--- src/rtl/sdram_test_supervisor_pkg.sv ---
// sdram_test_pkg: shared state encodings and LED bit positions for the SDRAM test supervisor
package sdram_test_pkg;
   localparam logic [2:0] S_POWERUP    = 3'd0;
   localparam logic [2:0] S_INIT       = 3'd1;
   localparam logic [2:0] S_WAIT_READY = 3'd2;
   localparam logic [2:0] S_RUN        = 3'd3;
   localparam logic [2:0] S_TIMEOUT    = 3'd4;
   localparam int LED_HB   = 0;
   localparam int LED_PASS = 1;
   localparam int LED_FAIL = 2;
endpackage

--- src/rtl/sdram_test_supervisor_if.sv ---
// sdram_test_supervisor_if: init/ready/running/error link between the supervisor (master) and the test engine (slave)
interface sdram_test_supervisor_if;
   logic init;
   logic ready;
   logic running;
   logic error;
   modport master (output init, input ready, running, error);
   modport slave (input init, output ready, running, error);
endinterface

--- src/rtl/sdram_sup_edge.sv ---
// sdram_sup_edge: 1-bit rise (FALL=0) or fall (FALL=1) detector; history loads on en, clears on clr
module sdram_sup_edge #(
   parameter bit FALL = 1'b0
) (
   input  logic clock,
   input  logic reset,
   input  logic clr,
   input  logic en,
   input  logic d,
   output logic ev
);
   logic prev;
   always_ff @(posedge clock or posedge reset)
      if (reset) prev <= 1'b0;
      else if (clr) prev <= 1'b0;
      else if (en) prev <= d;
   assign ev = FALL ? prev & ~d : d & ~prev;
endmodule

--- src/rtl/sdram_test_supervisor.sv ---
// sdram_test_supervisor: power-up/init sequencing, ready timeout and pass/error monitoring of the SDRAM test engine
// Optional macro SDRAM_SUP_FIRST_ERR_EN adds first_err_cycle/first_err_pass capture.
module sdram_test_supervisor
   import sdram_test_pkg::*;
#(
   parameter int POWERUP_CYCLES = 20000,
   parameter int INIT_CYCLES    = 4,
   parameter int READY_TIMEOUT  = 64,
   parameter int ERR_W          = 16,
   parameter int PASS_W         = 8,
   parameter int BLINK_DIV      = 24
) (
   input  logic                  clock,
   input  logic                  reset,
   input  logic                  start,
   sdram_test_supervisor_if.master eng,
   output logic                  busy,
   output logic                  fail,
   output logic                  timeout,
   output logic [PASS_W-1:0]     pass_count,
   output logic [ERR_W-1:0]      err_count,
   output logic [2:0]            led
`ifdef SDRAM_SUP_FIRST_ERR_EN
   ,
   output logic [31:0]           first_err_cycle,
   output logic [PASS_W-1:0]     first_err_pass
`endif
);
   logic [2:0] state, nxt;
   logic [31:0] cnt;
   logic restart, run, err_rise, run_fall, err_ev, pass_ev, wrapped;
   logic fail_n, wrap_n;
   logic [ERR_W-1:0] err_n;
   logic [PASS_W-1:0] pass_n;
   assign run = state == S_RUN;
   assign restart = start && state != S_INIT;
   assign err_ev = run && err_rise;
   assign pass_ev = run && run_fall;
   // history tracks inputs only while (entering) RUN, so the entry cycle never yields a false edge
   sdram_sup_edge #(.FALL(1'b0)) u_err (.clock(clock), .reset(reset), .clr(restart), .en(nxt == S_RUN), .d(eng.error), .ev(err_rise));
   sdram_sup_edge #(.FALL(1'b1)) u_run (.clock(clock), .reset(reset), .clr(restart), .en(nxt == S_RUN), .d(eng.running), .ev(run_fall));
   always_comb begin
      nxt = restart ? S_INIT :
            state == S_POWERUP && cnt == 32'(POWERUP_CYCLES - 1) ? S_INIT :
            state == S_INIT && cnt == 32'(INIT_CYCLES - 1) ? S_WAIT_READY :
            state == S_WAIT_READY && eng.ready ? S_RUN :
            state == S_WAIT_READY && cnt == 32'(READY_TIMEOUT - 1) ? S_TIMEOUT : state;
      fail_n = restart ? 1'b0 : fail | err_ev;
      err_n = restart ? '0 : err_count + ERR_W'(err_ev && !(&err_count));
      pass_n = restart ? '0 : pass_count + PASS_W'(pass_ev);
      wrap_n = restart ? 1'b0 : wrapped | (pass_ev && &pass_count);
   end
   always_ff @(posedge clock or posedge reset)
      if (reset) begin
         state <= S_POWERUP;
         cnt <= '0;
         eng.init <= 1'b0;
         busy <= 1'b1;
         timeout <= 1'b0;
         fail <= 1'b0;
         err_count <= '0;
         pass_count <= '0;
         wrapped <= 1'b0;
         led <= '0;
      end else begin
         state <= nxt;
         cnt <= nxt != state ? '0 : cnt + 1;
         eng.init <= nxt == S_INIT;
         busy <= nxt != S_RUN && nxt != S_TIMEOUT;
         timeout <= nxt == S_TIMEOUT;
         fail <= fail_n;
         err_count <= err_n;
         pass_count <= pass_n;
         wrapped <= wrap_n;
         // cnt restarts on every state change, so its low bits double as the blink dividers
         led[LED_HB] <= nxt == S_RUN && (run && &cnt[BLINK_DIV-1:0] ? ~led[LED_HB] : led[LED_HB]);
         led[LED_PASS] <= (pass_n != '0 || wrap_n) && !fail_n;
         led[LED_FAIL] <= fail_n || (nxt == S_TIMEOUT && (state == S_TIMEOUT && &cnt[BLINK_DIV-3:0] ? ~led[LED_FAIL] : led[LED_FAIL]));
      end
`ifdef SDRAM_SUP_FIRST_ERR_EN
   logic [31:0] cyc;
   logic got;
   always_ff @(posedge clock or posedge reset)
      if (reset) begin
         cyc <= '0;
         got <= 1'b0;
         first_err_cycle <= '0;
         first_err_pass <= '0;
      end else begin
         cyc <= nxt == S_RUN && !run ? '0 : run && !(&cyc) ? cyc + 1 : cyc;
         if (restart) begin
            got <= 1'b0;
            first_err_cycle <= '0;
            first_err_pass <= '0;
         end else if (err_ev && !got) begin
            got <= 1'b1;
            first_err_cycle <= cyc;
            first_err_pass <= pass_count;
         end
      end
`endif
endmodule

--- src/flat_wrapper.sv ---
// flat-port wrapper written by rule: the top's interface ports become plain ports
module sdram_test_supervisor_flat import sdram_test_pkg::*;
#(
   parameter int POWERUP_CYCLES = 20000,
   parameter int INIT_CYCLES    = 4,
   parameter int READY_TIMEOUT  = 64,
   parameter int ERR_W          = 16,
   parameter int PASS_W         = 8,
   parameter int BLINK_DIV      = 24
)
  (clock, reset, start, busy, fail, timeout, pass_count, err_count, led, eng_init, eng_ready, eng_running, eng_error);
  sdram_test_supervisor_if eng_i ();
  input  logic clock;
  input  logic reset;
  input  logic start;
  output logic busy;
  output logic fail;
  output logic timeout;
  output logic [PASS_W-1:0] pass_count;
  output logic [ERR_W-1:0] err_count;
  output logic [2:0] led;
  output wire logic [$bits(eng_i.init)-1:0] eng_init;
  input wire logic [$bits(eng_i.ready)-1:0] eng_ready;
  input wire logic [$bits(eng_i.running)-1:0] eng_running;
  input wire logic [$bits(eng_i.error)-1:0] eng_error;
  assign eng_init = eng_i.init;
  assign eng_i.ready = eng_ready;
  assign eng_i.running = eng_running;
  assign eng_i.error = eng_error;
  sdram_test_supervisor #(.POWERUP_CYCLES(POWERUP_CYCLES), .INIT_CYCLES(INIT_CYCLES), .READY_TIMEOUT(READY_TIMEOUT), .ERR_W(ERR_W), .PASS_W(PASS_W), .BLINK_DIV(BLINK_DIV)) u_core (.clock(clock), .reset(reset), .start(start), .eng(eng_i), .busy(busy), .fail(fail), .timeout(timeout), .pass_count(pass_count), .err_count(err_count), .led(led));
endmodule
--- config.mk ---
export PLATFORM = asap7
export DESIGN_NAME = sdram_test_supervisor_flat
export DESIGN_NICKNAME = d
export VERILOG_FILES = /design/src/rtl/sdram_test_supervisor_pkg.sv /design/src/rtl/sdram_test_supervisor_if.sv /design/src/rtl/sdram_sup_edge.sv /design/src/rtl/sdram_test_supervisor.sv /design/src/flat_wrapper.sv
export SDC_FILE = /design/constraint.sdc
export NUM_CORES = 1
export LEC_CHECK = 0
export BUFFER_PORTS_ARGS = -buffer_cell BUFx3_ASAP7_75t_R
export CAP_MARGIN = 40
export CORE_MARGIN = 1
export CORE_UTILIZATION = 55
export CORNER = TC
export DETAILED_ROUTE_END_ITERATION = 8
export GPL_TIMING_DRIVEN = 0
export PLACE_DENSITY_LB_ADDON = 0.15
export SLEW_MARGIN = 30
export SYNTH_ARGS = -nofsm -noshare
export SYNTH_HDL_FRONTEND = slang
export SYNTH_SLANG_ARGS = --single-unit
--- constraint.sdc ---
# times in ps, capacitances in fF
create_clock -name clock -period 555 [get_ports clock]
set_input_delay 27.75 -clock clock [delete_from_list [all_inputs] [get_ports clock]]
set_output_delay 27.75 -clock clock [all_outputs]
set_load 0.5 [all_outputs]
* Yosys cells after proc, flatten, opt, wreduce, memory -nomap -nowiden
Index checks and enable logic that the tools add are counted.
** Word-level totals
- Flip-flop bits (word level) :: 69
- Bits of input ports :: 6
- Output and inout bits :: 31
** Cells by class
- Add/subtract/negate cells :: 3
- Equality and inequality tests :: 14
- Muxes and demuxes :: 16
- Bitwise logic cells :: 8
- Reduce and logical (&&, ||, !) cells :: 26
** Operators with widths (number)
- adder 32 x 1 -> 32 bit, second input constant :: 1
- == test 32 x 15 -> 1 bit, second input constant :: 1
- == test 32 x 2 -> 1 bit, second input constant :: 1
- == test 32 x 6 -> 1 bit, second input constant :: 1
- 2-to-1 mux 32 bit :: 1
- AND reduction 24 bit :: 1
- AND reduction 22 bit :: 1
- adder 16 x 1 -> 16 bit :: 1
- 2-to-1 mux 16 bit :: 1
- AND reduction 16 bit :: 1
- logical AND 1 bit :: 15
- 2-to-1 mux 3 bit :: 5
- == test 3 x 2 -> 1 bit, second input constant :: 3
- adder 8 x 1 -> 8 bit :: 1
- 2-to-1 mux 1 bit :: 8
- 2-to-1 mux 8 bit :: 1
- AND reduction 8 bit :: 1
- nonzero test 8 bit :: 1
- == test 3 x 1 -> 1 bit, second input constant :: 2
- == test 3 bit, second input constant :: 2
- inverter 1 bit :: 4
- zero test 3 bit :: 1
- != test 3 x 1 -> 1 bit, second input constant :: 1
- != test 3 x 2 -> 1 bit, second input constant :: 1
- other kinds (7) :: 11

* Logic depth before layout (Yosys ltp)
Gate-level depths: netlist of the first run.
- Depth after elaboration :: 10
- Mapped depth :: 11
- Mapped depth without buffers :: 7

* Cells and area by module
A second synthesis of the first run with hierarchy kept.
** Second synthesis, totals
- Cells, all modules :: 371
- Area total of the unflattened synthesis :: 54.806 um^2
** Modules (own cells, without submodules)
- sdram_test_supervisor :: times used 1, cells each 357, area each 53.115 um^2, seq. area each 25.398 um^2
- sdram_sup_edge :: times used 2, cells each 7, area each 0.846 um^2, seq. area each 0.379 um^2

* Least setup slack after synthesis of the first run
OpenSTA, ideal clock, no wires.
- Kind :: reg-to-reg
- Start point :: register u_core.cnt[1]
- End point :: register u_core.cnt[31]
- Data arrival time :: 416.7 ps
- Data required time :: 536.2 ps
- Slack :: 119.5 ps
- Stages on the path, launching flop included :: 10
- Buffers on the path :: 2
- Period minus slack after synthesis :: 435.5 ps
- Cells stage by stage :: DFFASRHQNx1 -> OR5x1 -> BUFx3 -> OR4x1 -> BUFx6f -> OR4x2 -> OR4x1 -> OR4x1 -> XOR2x2 -> AND2x2
** Between the ends
- Longest elaborated chain between the ends :: 9
- Elaborated cells on any way between the ends :: 14
- Classes of those cells :: add/sub (1); eq/ne (4); mux (6); reduce/logical (3)
** RTL lines
- start: declaration :: RTL line sdram_test_supervisor.sv:30 : logic [31:0] cnt;
- start signal: assignment :: RTL line sdram_test_supervisor.sv:67 : cnt <= nxt != state ? '0 : cnt + 1;
- == test 32 x 6 -> 1 bit :: RTL line sdram_test_supervisor.sv:47 : state == S_WAIT_READY && cnt == 32'(READY_TIMEOUT - 1) ? S_TIMEOUT : state;
- logical AND 1 bit :: RTL line sdram_test_supervisor.sv:47
- 2-to-1 mux 3 bit :: RTL line sdram_test_supervisor.sv:47
- 2-to-1 mux 3 bit :: RTL line sdram_test_supervisor.sv:46 : state == S_WAIT_READY && eng.ready ? S_RUN :
- 2-to-1 mux 3 bit :: RTL line sdram_test_supervisor.sv:45 : state == S_INIT && cnt == 32'(INIT_CYCLES - 1) ? S_WAIT_READY :
- 2-to-1 mux 3 bit :: RTL line sdram_test_supervisor.sv:44 : state == S_POWERUP && cnt == 32'(POWERUP_CYCLES - 1) ? S_INIT :
- 2-to-1 mux 3 bit :: RTL line sdram_test_supervisor.sv:43 : nxt = restart ? S_INIT :
- != test 3 bit :: RTL line sdram_test_supervisor.sv:67
- 2-to-1 mux 32 bit * :: RTL line sdram_test_supervisor.sv:67
Mark *: on every way between the ends. The rest lies on a longest branch, timed or not.
A chain may end at the register's enable or synchronous reset.

* Worst setup path in the final report of the first run
Ends and elaborated chain as after synthesis.

==> impl_metrics.json, run 1 <==
{
  "area_growth_syn_to_layout_pct": 19.81,
  "finalSetupTns_ps": 0,
  "syn_area_sq_um": 53.42,
  "synth_compound_area_share_pct": 8.297,
  "nFillCells": 493,
  "worstSetupStartpointType": "flip-flop",
  "h-tree-depth": 3,
  "cts_setup_buffers": 0,
  "dp_hpwl_um": 695.7,
  "power-per-cell-area_nw_per_um2": 5542,
  "final_cell_mix": "DFFASRHQNx1 (69), TIEHIx1 (69), AND3x1 (42), INVx1 (39), BUFx3 (37)",
  "period_share_pct": 83.73,
  "crit_path_start": "u_core.cnt[1]$_DFF_PP0_",
  "reg2regPathDepth": 9,
  "power.leakage_uw": 0.05015,
  "grt_max_degree": 34,
  "synthArstFlopShare_pct": 100.0,
  "ios": 37,
  "vias": 3661,
  "io_buffer_count": 36,
  "crit_fanout": 9,
  "drt_iter0_markers": 64,
  "cts_resized": 0,
  "initial_utilization_pct": 55.92,
  "routed_wl_um": 918,
  "synthCells": 364,
  "tightest_slew_ps": 62.36,
  "rr_endpoint": "u_core.cnt[31]$_DFF_PP0_",
  "hold_path_class": "in -> reg",
  "maxCapViolations": 0,
  "r2r_slack_ps": 90,
  "yosys_warnings": 1,
  "clk_latency_ps": 62,
  "synth_comb_area_leader": "simple AND/OR/NAND/NOR gates",
  "grt_overflow": 0,
  "rsz0062_at_grt": "no",
  "worst_slack_ps": 90.28,
  "grt.total_usage_pct": 8.360,
  "clk_path_buf_depth": 2,
  "yosys.area_share.adder_pct": 0,
  "fin_util_pct": 67.00,
  "hold_path_depth": 3,
  "crit_required_ps": 600,
  "drcViolationCount": 0,
  "antenna_left": 0,
  "ctsRootBufferMaster": "BUFx2",
  "dieArea_sq_um": 140.5,
  "ys_seq_elements": 69,
  "cts_buffers": 9,
  "r2r-start": "u_core.cnt[1]$_DFF_PP0_",
  "crit_arrival_ps": 510,
  "wl_m4_um": 84,
  "hold_path.startpoint": "eng_error",
  "die_x_um": 11.86,
  "dpl_worst_slack_ps": 103.7,
  "yosys.area_share.simple_pct": 31.63,
  "crit_path_end_kind": "flip-flop",
  "cts.sinks": 69,
  "wl_m2_um": 329,
  "max-vdd-ir-drop_mv": 2.837,
  "synth-main-ff-cell": "DFFASRHQNx1",
  "synthXorXnorAreaFrac_pct": 5.131,
  "viasPerCell": 6.526,
  "yosysUniqueCellTypes": 30,
  "dr.pass1.iters": 4,
  "status": "complete, no violations",
  "holdBufCountCts": 5,
  "routedWlPerCell_um": 1.636,
  "criticalPathCategory": "reg -> reg",
  "drv_slew": 0,
  "yosysSeqAreaShare_pct": 48.96,
  "setup_violations": 0,
  "routabilityCongestion": 0.5231,
  "grt_pass1_vias": 3454,
  "grt_pass1_wl_mm": 1.531,
  "dr_wl_m3_um": 483,
  "cts_tree": "built",
  "layout_min_cycle_time_ps": 464.7,
  "core_region_area_sq_um": 95.53,
  "die_h_um": 11.86,
  "clk_pin_slew_ps": 33,
  "nNetsFinal": 492,
  "postSynthAreaPerCell_sq_um": 0.1468,
  "diodes": 0,
  "placementRows": 36,
  "drive_above_1_share_pct": 28.43,
  "hold_viol": 0,
  "fmax_mhz": 2152,
  "skew_ps": 6.402,
  "maxSlewHeadroom_pct": 80.51,
  "hold-path-endpoint": "u_core.u_err.prev$_DFFE_PP0P_"
}
==> critical path, stage by stage, from the launching register on <==
cell and delay, ps:
DFFASRHQNx1 86, OR5x1 51, BUFx3 26, OR4x1 42, BUFx6f 24, OR4x2 57, OR4x1 55, OR4x1 48
XOR2x2 36, AND2x2 19
==> registers in the layout, summed over array words and instances (netlist names) <==
register / count
u_core.u_run.prev: 1
u_core.busy: 1
u_core.err_count: 16
u_core.u_err.prev: 1
u_core.wrapped: 1
u_core.pass_count: 8
u_core.led: 3
u_core.state: 3
u_core.fail: 1
u_core.timeout: 1
u_core.cnt: 32
u_core.eng.init: 1
==> cell type report <==
| type | count | area [sq um] | share of cell area (%) |
|---|---|---|---|
| plain buffers | 16 | 1.400 | 2.187 |
| well taps | 72 | 2.100 | 3.280 |
| clock inverters | 1 | 0.07290 | 0.1139 |
| tie cells | 69 | 3.018 | 4.715 |
| inverters | 40 | 1.779 | 2.779 |
| flip-flops and latches | 69 | 26.16 | 40.87 |
| repair buffers | 43 | 4.155 | 6.492 |
| clock buffers | 13 | 1.254 | 1.959 |
| multi-input cells | 238 | 24.07 | 37.61 |
==> cells by family after synthesis <==
kind of cell / Yosys count
other: 1
XOR/XNOR: 17
flip-flops: 69
AO/OA/AOI/OAI: 39
AND/OR/NAND/NOR: 182
buffers and inverters: 56
==> power by group <==
group          switching (uW)  internal (uW)
Sequential               12.6            114
Combinational            78.8           64.5
Clock                    47.9           36.7
Total                     139            215
==> per-layer routing <==
| metal | part of all wire [%] | vias to the layer above | global-route usage, % |
|---|---|---|---|
| M7 | 0 | - | 0 |
| M6 | 0 | 0 | 0 |
| M5 | 2.3 | 0 | 1.837 |
| M4 | 9.2 | 22 | 2.617 |
| M3 | 53 | 196 | 18.07 |
| M2 | 36 | 2041 | 18.25 |
| M1 | - | 1402 | - |
==> cells in the mapped netlist, types with 9 or more instances <==
cell         instances  area (sq um)
DFFASRHQNx1         69         26.16
AND3x1              42         3.674
INVx1               40         1.750
NAND2x1             28         2.449
OR3x1               25         2.187
AND2x2              21         1.837
OR2x2               18         1.575
OAI21x1             16         1.866
AND4x1              12         1.225
BUFx2               12        0.8748
NOR2x1              11        0.9623
OR4x1               10         1.021
XOR2x2               9         1.443
==> stage by stage <==
stage,hold slack [ps],std cells,cell area [sq um],total power [uW]
floorplan,50.75,432,56.40,243.2
global placement,61.54,540,61.64,269.9
detailed placement,36.46,542,62.31,273.4
CTS,7.687,561,64.01,356.6
global route,3.835,561,64.01,368.8
finish,7.975,561,64.01,354.7
==> worst max path at each step <==
stage	to	cells past startpoint
floorplan	u_core.cnt[31]$_DFF_PP0_	9
global placement	u_core.cnt[31]$_DFF_PP0_	9
detailed placement	u_core.cnt[31]$_DFF_PP0_	9
CTS	u_core.cnt[31]$_DFF_PP0_	9
global route	u_core.cnt[31]$_DFF_PP0_	9
finish	u_core.cnt[31]$_DFF_PP0_	9
Power figures use the tool's default switching activity.
==> inputs of run 2 (changes only) <==
--- a/config.mk
+++ b/config.mk
@@ -8,7 +8,7 @@
 export BUFFER_PORTS_ARGS = -buffer_cell BUFx3_ASAP7_75t_R
 export CAP_MARGIN = 40
 export CORE_MARGIN = 1
-export CORE_UTILIZATION = 55
+export CORE_UTILIZATION = 54
 export CORNER = TC
 export DETAILED_ROUTE_END_ITERATION = 8
 export GPL_TIMING_DRIVEN = 0
==> constraint.sdc (replaced) <==
# times in ps, capacitances in fF
create_clock -name clock -period 388 [get_ports clock]
set_input_delay 19.4 -clock clock [delete_from_list [all_inputs] [get_ports clock]]
set_output_delay 19.4 -clock clock [all_outputs]
set_load 0.5 [all_outputs]
==> run 2 against run 1 <==
Against the previous run: the run now ends with setup timing unresolved; combinational power rose by 91%; wire length rose by 5.7%; register-to-register slack got worse by 99 ps; non-clock buffer count up 29; power grew 59%; clock skew decreased by 0.31 ps; via count up 4.0%; critical path depth increased by 3; highest routed layer unchanged; largest cell class unchanged; first-iteration DRC count rose by 22%.
==> impl_metrics.json, run 2 (synthesis gave the netlist of run 1 again) <==
{
  "status": "finished, violations left",
  "violations": "setup timing",
  "area_growth_syn_to_layout_pct": 25.93,
  "crit_arrival_ps": 458,
  "p_switching_uw": 216.2,
  "wl_m4_um": 87,
  "cts_tree": "built",
  "crit_chain": "OR5x1 > BUFx3 > BUFx6f > OR2x2 > OR5x1 > BUFx3 > AOI211x1 > AO21x1 > AOI211x1 > BUFx6f > BUFx6f > AND2x2",
  "dr.pass1.iters": 4,
  "fin_util_pct": 70.04,
  "p_total_uw": 565.7,
  "nNetsFinal": 521,
  "r2r-start": "u_core.cnt[2]$_DFF_PP0_",
  "dp_hpwl_um": 692.9,
  "clk_pin_slew_ps": 34,
  "r2r_slack_ps": -9,
  "initial_utilization_pct": 55.62,
  "drive_above_1_share_pct": 32.56,
  "power.leakage_uw": 0.05702,
  "drt_iter0_markers": 78,
  "placementRows": 36,
  "drv_slew": 0,
  "worst_slack_ps": -8.835,
  "max-vdd-ir-drop_mv": 4.183,
  "p_comb_share_pct": 48.2,
  "setup_violations": 32,
  "maxCapViolations": 0,
  "io_buffer_count": 36,
  "clkPwrFrac_pct": 20.3,
  "hold_path_class": "in -> reg",
  "vias": 3808,
  "tightest_slew_ps": 59.43,
  "ctsRootBufferMaster": "BUFx2",
  "grt_overflow": 0,
  "largest_register": "u_core.cnt",
  "layout_min_cycle_time_ps": 396.8,
  "criticalPathCategory": "reg -> reg",
  "period_share_pct": 102.3,
  "cts_buffers": 9,
  "rsz0062_at_grt": "yes",
  "clk_path_buf_depth": 2,
  "top_regs": "u_core.cnt: 32 flops, u_core.err_count: 16 flops, u_core.pass_count: 8 flops",
  "seq_area_sq_um": 26.16,
  "crit_path_top_delay_cell": "DFFASRHQNx1",
  "seq_power_share_pct": 31.5,
  "drcViolationCount": 0,
  "die_x_um": 11.95,
  "hold_viol": 0,
  "placedCellCount": 542,
  "grt_pass1_wl_mm": 1.614,
  "grt_pass1_vias": 3580,
  "worstSetupStartpointType": "flip-flop",
  "power-per-cell-area_nw_per_um2": 8409,
  "largest_reg_flops": 32,
  "hold_path_depth": 4,
  "dr_wl_m3_um": 505,
  "multi_input_area_sq_um": 24.28,
  "dieArea_sq_um": 142.7,
  "cpMostUsedCell": "BUFx6f",
  "fmax_mhz": 2520,
  "antenna_left": 0,
  "die_h_um": 11.95,
  "cts.sinks": 69,
  "reg2regPathDepth": 12,
  "diodes": 0,
  "grt.total_usage_pct": 8.806,
  "hold_path.startpoint": "start",
  "routed_wl_um": 970,
  "grt_max_degree": 33,
  "p_int_uw": 349.4,
  "core_region_area_sq_um": 96.05,
  "critical-path-max-stage-delay_ps": 79,
  "final_cell_mix": "DFFASRHQNx1 (69), TIEHIx1 (69), BUFx3 (61), AND3x1 (42), INVx1 (39)",
  "wl_m2_um": 348,
  "crit_fanout": 8,
  "crit_path_end_kind": "flip-flop",
  "skew_ps": 6.095,
  "routedWlPerCell_um": 1.641,
  "clk_latency_ps": 63,
  "viasPerCell": 6.443,
  "fin_cells": 591,
  "h-tree-depth": 3,
  "hold-path-endpoint": "u_core.pass_count[5]$_DFF_PP0_",
  "rr_endpoint": "u_core.cnt[10]$_DFF_PP0_",
  "maxSlewHeadroom_pct": 81.43,
  "nFillCells": 509,
  "routabilityCongestion": 0.5251,
  "switching_share_pct": 38.22,
  "ios": 37,
  "crit_required_ps": 449
}
-- run 2: per-layer routing --
metal	part of all wire [%]	vias to the layer above	track usage (%)
M7	0	-	0
M6	0	0	0
M5	3.0	0	2.353
M4	9.0	30	2.330
M3	52	223	18.67
M2	36	2094	19.73
M1	-	1461	-
-- run 2: per-stage QoR --
stage | instance area [sq um] | setup slack, ps | hold slack [ps] | setup TNS (ps)
after floorplan | 56.40 | -47.21 | 42.40 | -172.6
after CTS | 66.08 | -34.33 | 0.4811 | -706.5
after detailed placement | 62.31 | -62.94 | 29.72 | -986.6
after global routing | 67.27 | -15.01 | 4.329 | -366.0
final | 67.27 | -8.835 | 6.757 | -146.8
after global placement | 61.64 | -64.00 | 61.57 | -940.7
-- run 2: critical path, delay by kind of cell, from the launching register on --
family / cells / cell delay, ps
simple gates: 4 / 143
buf+inv: 5 / 120
flops: 1 / 79
compound gates: 3 / 46
-- run 2: repair_timing --
action                     in CTS  in global routing
hold buffers                    4                  2
gates resized for setup        20                  5
setup buffers                  16                 13
gates cloned                    3                  0
pin swaps                      10                 18
hold endpoints to repair       71                  2
setup endpoints to repair      33                 39
-- run 2: how the worst max path moves through the flow --
stage	slack (ps)	depth (start not counted)	endpoint	start
CTS	-34	11	u_core.cnt[30]$_DFF_PP0_	u_core.cnt[0]$_DFF_PP0_
global placement	-64	9	u_core.cnt[31]$_DFF_PP0_	u_core.cnt[1]$_DFF_PP0_
finish	-9	12	u_core.cnt[10]$_DFF_PP0_	u_core.cnt[2]$_DFF_PP0_
floorplan	-47	9	u_core.cnt[31]$_DFF_PP0_	u_core.cnt[1]$_DFF_PP0_
detailed placement	-63	9	u_core.cnt[31]$_DFF_PP0_	u_core.cnt[1]$_DFF_PP0_
global route	-15	12	u_core.cnt[7]$_DFF_PP0_	u_core.cnt[2]$_DFF_PP0_
-- run 2: power by group through the flow --
| stage | sequential [uW] | combinational (uW) | clock (uW) |
|---|---|---|---|
| finish | 178 | 273 | 115 |
| global route | 180 | 284 | 123 |
| CTS | 179 | 260 | 115 |
| detailed placement | 185 | 206 | 0 |
| global placement | 185 | 201 | 0 |
| floorplan | 183 | 165 | 0 |
-- run 2: final cells by class --
type                    count  share of cell area, %
flip-flops and latches     69                  38.88
well taps                  72                  3.121
clock buffers              14                  1.712
multi-input cells         238                  36.09
plain buffers              12                  1.821
clock inverters             1                 0.1084
inverters                  40                  2.644
repair buffers             76                  11.14
tie cells                  69                  4.486
==> inputs of run 3 (changes only) <==
--- a/config.mk
+++ b/config.mk
@@ -12,7 +12,7 @@
 export CORNER = TC
 export DETAILED_ROUTE_END_ITERATION = 8
 export GPL_TIMING_DRIVEN = 0
-export PLACE_DENSITY_LB_ADDON = 0.15
+export PLACE_DENSITY = 0.78
 export SLEW_MARGIN = 30
 export SYNTH_ARGS = -nofsm -noshare
 export SYNTH_HDL_FRONTEND = slang
==> run 3 against run 2 <==
Against the previous run: the flow now finishes without violations; cell area shrank 1.0%; clock power grew 17%; utilization shrank 0.73 points; fmax increased by 4.4%; sequential cell count stayed put; register-to-register slack better by 17 ps; critical path depth fell by 1; combinational power fell by 13%; clock-buffer cell count unchanged; sequential share of layout area grew 0.41 points; critical path type unchanged; critical endpoint is now u_core.cnt[1]$_DFF_PP0_; largest cell class unchanged; largest power group unchanged.
==> impl_metrics.json, run 3 (synthesis gave the netlist of run 1 again) <==
{
  "status": "complete, no violations",
  "nFillCells": 508,
  "r2r_slack_ps": 8,
  "maxSlewHeadroom_pct": 75.68,
  "cpMostUsedCell": "BUFx3",
  "power.leakage_uw": 0.05548,
  "placementRows": 36,
  "dr.pass1.iters": 3,
  "crit_family": "simple AND/OR/NAND/NOR gates",
  "tightest_slew_ps": 77.82,
  "grt_overflow": 0,
  "seq_power_share_pct": 32.2,
  "drv_slew": 0,
  "largest_reg_flops": 32,
  "io_buffer_count": 36,
  "setup_violations": 0,
  "grt_max_degree": 32,
  "hold_viol": 0,
  "drive_above_1_share_pct": 32.36,
  "max-vdd-ir-drop_mv": 3.824,
  "cts.sinks": 69,
  "clk_pin_slew_ps": 36,
  "p_int_uw": 338.5,
  "crit_path_top_delay_cell": "DFFASRHQNx1",
  "power-per-cell-area_nw_per_um2": 8253,
  "crit_chain": "OR5x1 > BUFx3 > OR2x2 > OR5x1 > BUFx3 > AOI211x1 > AO21x1 > AOI211x1 > BUFx6f > BUFx3 > AND2x2",
  "rsz0062_at_grt": "yes",
  "dp_hpwl_um": 703.1,
  "area_growth_syn_to_layout_pct": 24.62,
  "final_cell_area_sq_um": 66.57,
  "worst-path-buf-inv": 4,
  "layout_min_cycle_time_ps": 380.0,
  "crit_required_ps": 448,
  "clk_path_buf_depth": 2,
  "grt_pass1_vias": 3607,
  "seq_area_sq_um": 26.16,
  "crit_path_end_kind": "flip-flop",
  "final_cell_mix": "DFFASRHQNx1 (69), TIEHIx1 (69), BUFx3 (61), AND3x1 (42), INVx1 (38)",
  "nNetsFinal": 517,
  "routed_wl_um": 955,
  "grt.total_usage_pct": 8.802,
  "period_share_pct": 97.93,
  "critical-path-max-stage-delay_ps": 69,
  "p_total_uw": 549.4,
  "p_comb_share_pct": 43.2,
  "largest_register": "u_core.cnt",
  "die_h_um": 11.95,
  "drt_iter0_markers": 123,
  "multi_input_area_sq_um": 24.16,
  "fmax_mhz": 2632,
  "skew_ps": 7.110,
  "clk_latency_ps": 64,
  "crit_fanout": 7,
  "maxCapViolations": 0,
  "top_regs": "u_core.cnt: 32 flops, u_core.err_count: 16 flops, u_core.pass_count: 8 flops",
  "dieArea_sq_um": 142.7,
  "h-tree-depth": 3,
  "fin_hold_ws_ps": 5.510,
  "cts_tree": "built",
  "ios": 37,
  "ctsRootBufferMaster": "BUFx2",
  "dpl_cell_area_sq_um": 62.26,
  "p_switching_uw": 210.8,
  "viasPerCell": 6.364,
  "diodes": 0,
  "clkPwrFrac_pct": 24.5,
  "core_region_area_sq_um": 96.05,
  "antenna_left": 0,
  "die_x_um": 11.95,
  "switching_share_pct": 38.37,
  "initial_utilization_pct": 55.62,
  "vias": 3742,
  "hold_path_class": "in -> async",
  "routabilityCongestion": 0.5398,
  "criticalPathCategory": "reg -> reg",
  "cts_buffers": 9,
  "routedWlPerCell_um": 1.624,
  "drcViolationCount": 0,
  "crit_arrival_ps": 440,
  "worstSetupStartpointType": "flip-flop",
  "grt_pass1_wl_mm": 1.625
}
-- run 3: cell count changes in the layout (fill, tap and decap cells not counted), sizes merged --
cell,previous run,this run
BUF,102,98
INV,41,42
-- run 3: power groups by stage --
stage / sequential (uW) / clock, uW / combinational (uW)
6_report: 177 / 135 / 238
5_1_grt: 178 / 143 / 250
4_1_cts: 177 / 136 / 241
3_5_place_dp: 186 / 0 / 205
3_3_place_gp: 185 / 0 / 200
2_1_floorplan: 183 / 0 / 165
-- run 3: metrics by stage --
step / cells / setup slack, ps / setup TNS [ps] / utilization, %
floorplan: 432 / -47.21 / -172.6 / -
global placement: 540 / -63.61 / -927.8 / 64.18
detailed placement: 542 / -65.98 / -994.4 / 64.81
CTS: 586 / -30.58 / -175.4 / 69.25
global route: 588 / -0.1959 / -0.1959 / 69.31
finish: 588 / 8.041 / 0 / 69.31
-- run 3: final timing paths --
| path | start | endpoint | depth (start not counted) |
|---|---|---|---|
| max | u_core.cnt[3]$_DFF_PP0_ | u_core.cnt[1]$_DFF_PP0_ | 11 |
| min in group clock | start | u_core.pass_count[5]$_DFF_PP0_ | 4 |
| min | reset | u_core.err_count[10]$_DFF_PP0_ | 5 |
| max in group asynchronous | reset | u_core.state[1]$_DFF_PP0_ | 5 |
| min reg2reg | u_core.err_count[15]$_DFF_PP0_ | u_core.err_count[15]$_DFF_PP0_ | 1 |
| max reg2reg | u_core.cnt[3]$_DFF_PP0_ | u_core.cnt[1]$_DFF_PP0_ | 11 |
-- run 3: final cells by class --
| class | count | share of cell area (%) |
|---|---|---|
| plain buffers | 12 | 1.511 |
| clock buffers | 14 | 2.124 |
| clock inverters | 2 | 0.2190 |
| inverters | 40 | 2.694 |
| multi-input cells | 238 | 36.29 |
| flip-flops and latches | 69 | 39.29 |
| well taps | 72 | 3.154 |
| tie cells | 69 | 4.534 |
| repair buffers | 72 | 10.18 |
-- run 3: routing by layer --
layer | vias to the layer above | GRT usage, % | wire (um)
M5 | 0 | 2.859 | 27
M4 | 28 | 1.984 | 71
M7 | - | 0 | 0
M3 | 165 | 19.11 | 515
M2 | 2095 | 19.03 | 341
M1 | 1454 | - | -
M6 | 0 | 0 | 0
-- run 3: worst register-to-register path, stage by stage, from the launching register on --
cell	delay [ps]
DFFASRHQNx1	69
OR5x1	55
BUFx3	27
OR2x2	26
OR5x1	49
BUFx3	26
AOI211x1	14
AO21x1	20
AOI211x1	13
BUFx6f	27
BUFx3	27
AND2x2	22
-- run 3: what timing repair did --
item,4_1_cts,5_1_grt
setup buffers,22,4
hold buffers,5,1
gates resized for setup,10,1
hold endpoints to repair,48,1
setup endpoints to repair,33,34
pin swaps,15,8
gates cloned,2,0
